File: src/rtl/dlx_mem_pkg.sv
// Shared encodings and defaults for the DLX/host memory bus arbiter.
// Arbiter state codes, owner codes and the latched memory command layout.
package dlx_mem_pkg;

  localparam logic [1:0] ST_IDLE   = 2'b00;
  localparam logic [1:0] ST_ACCESS = 2'b01;
  localparam logic [1:0] ST_DONE   = 2'b10;

  localparam int          DEF_WAIT_LIMIT   = 15;
  localparam logic [31:0] DEF_TIMEOUT_DATA = 32'hFFFF_FFFF;

  localparam logic OWNER_DLX  = 1'b0;
  localparam logic OWNER_HOST = 1'b1;

  typedef struct packed {
    logic [31:0] addr;
    logic [31:0] wdata;
    logic        we;
  } mem_cmd_t;

endpackage

File: src/rtl/rr_arb2.sv
// Two-way round-robin decision: a lone requester wins, a tie goes to the
// requester that did not win last time. req[0] is the DLX, req[1] the host.
module rr_arb2
  import dlx_mem_pkg::*;
(
  input  logic [1:0] req,
  input  logic       last,
  output logic       gnt
);

  always_comb begin
    gnt = last;
    case (req)
      2'b01:   gnt = OWNER_DLX;
      2'b10:   gnt = OWNER_HOST;
      2'b11:   gnt = ~last;
      default: gnt = last;
    endcase
  end

endmodule

File: src/rtl/mem_bus_arbiter.sv
// Arbitrates a DLX controller port and a host/loader port onto one memory
// command bus, with a bounded wait for MEM_ACK and a sticky timeout flag.
module mem_bus_arbiter
  import dlx_mem_pkg::*;
#(
  parameter int          WAIT_LIMIT   = DEF_WAIT_LIMIT,
  parameter logic [31:0] TIMEOUT_DATA = DEF_TIMEOUT_DATA
) (
  input  logic        CLK,
  input  logic        RESET,
  input  logic        DLX_MR,
  input  logic        DLX_MW,
  input  logic [31:0] DLX_ADDR,
  input  logic [31:0] DLX_WDATA,
  output logic        DLX_BUSY,
  output logic [31:0] DLX_RDATA,
  input  logic        HOST_RD,
  input  logic        HOST_WR,
  input  logic [31:0] HOST_ADDR,
  input  logic [31:0] HOST_WDATA,
  output logic        HOST_BUSY,
  output logic [31:0] HOST_RDATA,
  output logic [31:0] MEM_ADDR,
  output logic [31:0] MEM_WDATA,
  output logic        MEM_RE,
  output logic        MEM_WE,
  input  logic        MEM_ACK,
  input  logic [31:0] MEM_RDATA,
  output logic        TIMEOUT_ERR,
  input  logic        ERR_CLR,
  output logic        GNT_HOST,
  output logic [1:0]  ARB_STATE
);

  localparam int              CNT_W    = $clog2(WAIT_LIMIT) + 1;
  localparam logic [CNT_W-1:0] CNT_LAST = CNT_W'(WAIT_LIMIT - 1);

  logic [1:0]       state;
  logic [CNT_W-1:0] cnt;
  logic             owner;
  mem_cmd_t         cmd;
  mem_cmd_t         win_cmd;
  logic [31:0]      dlx_rdata_q;
  logic [31:0]      host_rdata_q;
  logic             err_q;

  logic        dlx_req;
  logic        host_req;
  logic        any_req;
  logic        winner;
  logic        timeout_hit;
  logic        finish;
  logic [31:0] rd_val;

  assign dlx_req  = DLX_MR | DLX_MW;
  assign host_req = HOST_RD | HOST_WR;
  assign any_req  = dlx_req | host_req;

  rr_arb2 u_rr_arb2 (
    .req  ({host_req, dlx_req}),
    .last (owner),
    .gnt  (winner)
  );

  // A requester raising both read and write is served as a write.
  always_comb begin
    win_cmd = '{addr: DLX_ADDR, wdata: DLX_WDATA, we: DLX_MW};
    if (winner == OWNER_HOST) begin
      win_cmd = '{addr: HOST_ADDR, wdata: HOST_WDATA, we: HOST_WR};
    end
  end

  // MEM_ACK in the final wait cycle still counts as a normal completion.
  assign timeout_hit = (state == ST_ACCESS) && !MEM_ACK && (cnt == CNT_LAST);
  assign finish      = (state == ST_ACCESS) && (MEM_ACK || timeout_hit);
  assign rd_val      = MEM_ACK ? MEM_RDATA : TIMEOUT_DATA;

  always_ff @(posedge CLK or posedge RESET) begin
    if (RESET) begin
      state <= ST_IDLE;
      cnt   <= '0;
      owner <= OWNER_HOST;
      cmd   <= '0;
    end else begin
      case (state)
        ST_IDLE: begin
          if (any_req) begin
            cmd   <= win_cmd;
            owner <= winner;
            cnt   <= '0;
            state <= ST_ACCESS;
          end
        end
        ST_ACCESS: begin
          cnt <= cnt + CNT_W'(1);
          if (finish) begin
            state <= ST_DONE;
          end
        end
        ST_DONE: state <= ST_IDLE;
        default: state <= ST_IDLE;
      endcase
    end
  end

  // Read data registers change only when a read of that port completes.
  always_ff @(posedge CLK or posedge RESET) begin
    if (RESET) begin
      dlx_rdata_q  <= '0;
      host_rdata_q <= '0;
    end else if (finish && !cmd.we) begin
      if (owner == OWNER_DLX) begin
        dlx_rdata_q <= rd_val;
      end else begin
        host_rdata_q <= rd_val;
      end
    end
  end

  always_ff @(posedge CLK or posedge RESET) begin
    if (RESET) begin
      err_q <= 1'b0;
    end else if (timeout_hit) begin
      err_q <= 1'b1;
    end else if (ERR_CLR) begin
      err_q <= 1'b0;
    end
  end

  // Strobes decode from state so a reset removes them without waiting for a clock.
  assign MEM_ADDR  = cmd.addr;
  assign MEM_WDATA = cmd.wdata;
  assign MEM_RE    = (state == ST_ACCESS) && !cmd.we;
  assign MEM_WE    = (state == ST_ACCESS) && cmd.we;

  assign DLX_BUSY   = dlx_req  && !((state == ST_DONE) && (owner == OWNER_DLX));
  assign HOST_BUSY  = host_req && !((state == ST_DONE) && (owner == OWNER_HOST));
  assign DLX_RDATA  = dlx_rdata_q;
  assign HOST_RDATA = host_rdata_q;

  assign TIMEOUT_ERR = err_q;
  assign GNT_HOST    = owner;
  assign ARB_STATE   = state;

endmodule

File: config.mk
export PLATFORM = asap7
export DESIGN_NAME = mem_bus_arbiter
export DESIGN_NICKNAME = d
export VERILOG_FILES = /design/src/rtl/dlx_mem_pkg.sv /design/src/rtl/rr_arb2.sv /design/src/rtl/mem_bus_arbiter.sv
export SDC_FILE = /design/constraint.sdc
export NUM_CORES = 1
export LEC_CHECK = 0
export BUFFER_PORTS_ARGS = -buffer_cell BUFx3_ASAP7_75t_R
export CAP_MARGIN = 15
export CORE_MARGIN = 1
export CORE_UTILIZATION = 39
export CORNER = WC
export CTS_BUF_LIST = BUFx16f_ASAP7_75t_R
export DETAILED_ROUTE_END_ITERATION = 12
export PLACE_DENSITY_LB_ADDON = 0.3
export SLEW_MARGIN = 10
export SYNTH_ARGS = -nofsm -noshare
export SYNTH_HDL_FRONTEND = slang
export SYNTH_SLANG_ARGS = --single-unit
export TNS_END_PERCENT = 50
File: constraint.sdc
# times in ps, capacitances in fF
create_clock -name CLK -period 910 [get_ports CLK]
set_clock_uncertainty 15 [all_clocks]
set_input_delay 45.5 -clock CLK [delete_from_list [all_inputs] [get_ports CLK]]
set_output_delay 45.5 -clock CLK [all_outputs]
set_load 5 [all_outputs]
==> results of run 1 <==
-- power groups by stage --
| stage | sequential, µW | clock (µW) | combinational [µW] |
|---|---|---|---|
| final | 301 | 176 | 546 |
| after global placement | 302 | 0 | 540 |
| after floorplan | 291 | 0 | 451 |
| after detailed placement | 301 | 0 | 543 |
| after global routing | 305 | 182 | 568 |
| after CTS | 300 | 177 | 544 |
-- routing by layer --
metal | up-vias | track usage, % | share of wire, %
M1 | 3785 | - | -
M2 | 5742 | 23.7 | 36
M3 | 861 | 18.8 | 46
M4 | 195 | 3.97 | 12
M5 | 0 | 4.22 | 6.2
M6 | 0 | 0 | 0
M7 | - | 0 | 0
-- how the worst max path moves through the flow --
stage              endpoint  slack [ps]  cells past startpoint
2_1_floorplan      GNT_HOST          11                      1
3_5_place_dp       GNT_HOST         269                      4
6_report       MEM_WDATA[7]         249                      4
5_1_grt        MEM_WDATA[7]         225                      4
4_1_cts            GNT_HOST         263                      4
3_3_place_gp       GNT_HOST         270                      4
-- kinds of logic after synthesis --
| logic type | Yosys count | synth area share (%) |
|---|---|---|
| flip-flops | 138 | 40.2 |
| other | 1 | 0.0336 |
| AO/OA/AOI/OAI | 213 | 22.5 |
| AND/OR/NAND/NOR | 285 | 20.1 |
| buffers and inverters | 367 | 17.2 |
-- metrics by stage --
stage | instances | hold slack, ps | area (µm²) | util (%)
5_1_grt | 1471 | 7.04 | 163 | 49.5
4_1_cts | 1469 | 6.41 | 162 | 49.3
6_report | 1471 | 5.63 | 163 | 49.5
2_1_floorplan | 1141 | 33.7 | 136 | -
3_3_place_gp | 1433 | 66.2 | 155 | 47.0
3_5_place_dp | 1433 | 65.8 | 155 | 47.0
-- registers in the layout (all words and copies together), names as in the netlist --
name         count
GNT_HOST         1
cnt              5
ARB_STATE        2
TIMEOUT_ERR      1
cmd              1
MEM_WDATA       32
MEM_ADDR        32
HOST_RDATA      32
DLX_RDATA       32
-- worst max-delay path, stage by stage (launching register included) --
cell	delay, ps
DFFASRHQNx1	163
AND2x2	121
NAND2x2	150
BUFx6f	99
AOI221x1	45
-- area by class of cell --
type,count,area (µm²)
Timing Repair Buffer,324,28.9
Fill cell,1741,166
Sequential cell,138,52.3
Tie cell,138,6.04
Tap cell,134,3.91
Clock inverter,15,1.66
Multi-Input combinational cell,498,55.5
Clock buffer,17,5.45
Inverter,207,9.17
-- what timing repair did --
action,in CTS,in global routing
endpoints found under the setup margin,0,0
hold buffers,4,0
hold endpoints to repair,45,0
resized for setup,0,0
-- layout by cell type, fill, tap and decap left out, types with 4 or more instances in the layout --
cell	instances
TIEHIx1	138
AND2x2	4
INVx4	6
BUFx16f	19
OR4x1	66
INVx2	5
NAND2x1	66
DFFASRHQNx1	138
BUFx2	10
OA211x2	67
AOI221x1	64
AND3x1	68
NOR2x1	69
OA21x2	66
INVx1	204
AO21x1	7
BUFx3	307
==> impl_metrics.tcl, run 1 <==
set metrics [dict create \
    rows 67 \
    core_area_um2 329 \
    irDropWorstVdd_mv 2.46 \
    insertion_delay_ps 88 \
    grt_pass1_wl_um 5280 \
    overflow 0 \
    cts_buffers 17 \
    r2r_cells 4 \
    power_uw 1020 \
    fin_nets 1492 \
    yosys_warnings 1 \
    area_growth_pct 25.1 \
    cts_tree "built" \
    p_comb_share_pct 53.4 \
    worst_pin_slew_ps 270 \
    grt_max_degree 70 \
    power.internal_uw 577 \
    path_max_fanout 37 \
    rsz0062_at_grt "false" \
    max_freq_mhz 1510 \
    grt_pass1_vias 9600 \
    die_y_um 20.3 \
    crit-reg2reg-launch "ARB_STATE[1]" \
    cts_setup_buffers 0 \
    start_kind "flip-flop" \
    synthArstFlopShare_pct 100 \
    post-dp-hpwl_um 2420 \
    drtIter0Drc 254 \
    ant_nets 0 \
    cts_root_buffer "BUFx16f" \
    worstSetupPathType "flip-flop to flip-flop" \
    ys_seq_elements 138 \
    ios 304 \
    m2_length_um 1270 \
    drv_cap 0 \
    wl_per_cell_um 2.42 \
    yosysMostFrequentCell "INVx1" \
    hold_path_class "input port to asynchronous set/reset pin" \
    drc 0 \
    seqPwrFrac_pct 29.4 \
    wl_m4_um 426 \
    firstDrtPassIters 4 \
    p_per_area_nw_per_um2 6280 \
    drv_slew 0 \
    cp-end-kind "flip-flop" \
    die_area_um2 411 \
    avgViaCountPerCell 7.19 \
    final.min_clock_period_ps 661 \
    layout_setup_ws_ps 249 \
    synth_top_area_share_pct 40.2 \
    clk_pin_slew_ps 17 \
    post-place-ws_ps 269 \
    vias 10600 \
    outcome "finished, final reports clean" \
    synth-seq-area-share_pct 40.2 \
    timing.rr.end "MEM_WDATA[7]" \
    cp.required_ps 956 \
    synthTopCellsByArea "DFFASRHQNx1 40%, AOI221x1 10%, BUFx2 7.2%" \
    p_clk_share_pct 17.2 \
    wl_m3_um 1630 \
    crit_start "ARB_STATE[1]" \
    grt_usage_pct 10.3 \
    cts_sinks 138 \
    synth_largest_area_cell "DFFASRHQNx1" \
    syn_inst 1004 \
    io_buffers 303 \
    drive_above_1_share_pct 37.8 \
    hold_violations 0 \
    clk_path_buf_depth 2 \
    fp.dieW_um 20.3 \
    setup_viol 0 \
    rrSetupSlack_ps 249 \
    finalCritPeriodShare_pct 72.7 \
    p_leak_uw 1.61 \
    switching_share_pct 43.4 \
    slew_headroom_pct 15.7 \
    netlist_top_cells_count "205 x INVx1, 138 x DFFASRHQNx1, 128 x BUFx2, 69 x NOR2x1, 68 x AND3x1" \
    drt-total-wl_um 3550 \
    tns_ps 0 \
    synth_area_per_cell_um2 0.130 \
    antenna_cells 0 \
    critPathArrivalTime_ps 707 \
    p_switching_uw 444 \
    synth_cell_types 30 \
    synthFlopType "DFFASRHQNx1" \
    initial_core_util_pct 39.6 \
    gp_congestion 0.570 \
    cts.htree.levels 4 \
    syn-cell-area_um2 130 \
]
(Power assumes the default switching activity.)
==> inputs of run 2 (changes only) <==
Clock period 910 ps to 670 ps, I/O delays scaled along.
==> run 2 against run 1 <==
Against the previous run:
- clock power rose by 39%
- hold slack got worse by 5.6 ps
- via count rose by 3.3%
- fmax rose by 18%
- final cell count rose by 5.2%
- critical path depth rose by 1
- die area did not move
- register-to-register slack got worse by 140 ps
- non-clock buffer count rose by 76
- first-iteration DRC count fell by 15%
- global-route usage rose by 0.17 points
- critical endpoint is now MEM_ADDR[2]
==> impl_metrics.tcl, run 2 (same netlist as run 1, synthesis figures left out) <==
set metrics [dict create \
    use_m3_pct 20.3 \
    drv_cap 0 \
    tns_ps 0 \
    final.min_clock_period_ps 563 \
    die_y_um 20.3 \
    clk_path_buf_depth 2 \
    critPathArrivalTime_ps 596 \
    drc 0 \
    ctsResizeCount 0 \
    path_max_fanout 64 \
    vias 10900 \
    grt_max_degree 67 \
    cts_root_buffer "BUFx16f" \
    hold_path_class "input port to flip-flop" \
    cts_buffers 17 \
    cts_setup_buffers 0 \
    insertion_delay_ps 84 \
    grtUsagem4_pct 3.75 \
    core_area_um2 329 \
    final_common_cell "BUFx3" \
    cp-end-kind "flip-flop" \
    max_freq_mhz 1780 \
    worst_pin_slew_ps 289 \
    gp_congestion 0.569 \
    firstDrtPassIters 4 \
    rsz0062_at_grt "false" \
    hold_start "DLX_ADDR[27]" \
    grt_busiest_layer "M2" \
    ant_nets 0 \
    outcome "finished, final reports clean" \
    drtIter0Drc 215 \
    rows 67 \
    grt_pass1_vias 9881 \
    fp.dieW_um 20.3 \
    overflow 0 \
    grt_pass1_wl_um 5440 \
    drv_slew 0 \
    start_kind "flip-flop" \
    fin_nets 1568 \
    fin_util_pct 51.3 \
    drive_above_1_share_pct 41.1 \
    cts_sinks 138 \
    crit-reg2reg-launch "GNT_HOST" \
    cts_tree "built" \
    hold_violations 0 \
    p_per_area_nw_per_um2 8390 \
    antenna_cells 0 \
    irDropWorstVdd_mv 2.95 \
    worstSetupPathType "flip-flop to flip-flop" \
    cp.required_ps 704 \
    area_growth_pct 29.6 \
    grt_usage_pct 10.4 \
    cts.htree.levels 4 \
    p_leak_uw 1.69 \
    drt-total-wl_um 3660 \
    finalCritPeriodShare_pct 84.0 \
    die_area_um2 411 \
    post-dp-hpwl_um 2440 \
    initial_core_util_pct 39.6 \
    wl_per_cell_um 2.36 \
    io_buffers 303 \
    slew_headroom_pct 9.54 \
    setup_viol 0 \
    avgViaCountPerCell 7.07 \
    ios 304 \
    final_cell_mix "309 x BUFx3, 204 x INVx1, 138 x DFFASRHQNx1, 138 x TIEHIx1, 84 x BUFx2" \
    clk_pin_slew_ps 17 \
    crit_start "GNT_HOST" \
    grt_util_m2_pct 23.8 \
]
[run 2: power by group]
group	internal (µW)	total [µW]	switching (µW)	leakage, µW
registers	335	409	73.6	0.369
clock network	146	245	99.3	0.145
logic	318	761	443	1.18
[run 2: worst paths after layout]
path / end / slack, ps / depth (start not counted)
max: MEM_ADDR[2] / 107 / 5
min: MEM_ADDR[27] / 0.02 / 4
max reg2reg: MEM_ADDR[2] / 107 / 5
min reg2reg: MEM_WDATA[18] / 81 / 1
max in group asynchronous: MEM_ADDR[26] / 394 / 5
min in group asynchronous: MEM_ADDR[5] / 11 / 4
[run 2: layer usage]
layer	wire length [µm]	part of all wire [%]
M7	0	0
M5	196	5.4
M2	1290	35
M6	0	0
M3	1730	47
M4	441	12
[run 2: area by class of cell]
type,instances,area (µm²)
Tap cell,134,3.91
Multi-Input combinational cell,498,55.5
Fill cell,1770,160
Clock buffer,17,5.45
Clock inverter,15,1.88
Timing Repair Buffer,400,34.4
Tie cell,138,6.04
Sequential cell,138,52.3
Inverter,207,9.20
[run 2: critical path: stages, from the launching register on]
cell	delay, ps
DFFASRHQNx1	184
NOR2x1	60
AO21x2	48
BUFx5	73
AOI221x1	40
BUFx2	40
[run 2: per-stage QoR]
step                      hold slack, ps  cells  instance area, µm²  power (µW)  worst slack [ps]
after CTS                         0.0207   1545                 168        1420               119
after global placement              54.7   1440                 155        1150               151
after global routing               0.390   1547                 169        1460              99.4
after floorplan                     21.7   1141                 136        1010               201
after detailed placement            54.4   1440                 155        1150               142
final                             0.0244   1547                 169        1420               107
[run 2: repair_timing]
action                     in CTS  in global routing
setup endpoints to repair       0                  0
hold endpoints to repair      119                  0
hold buffers                   73                  0
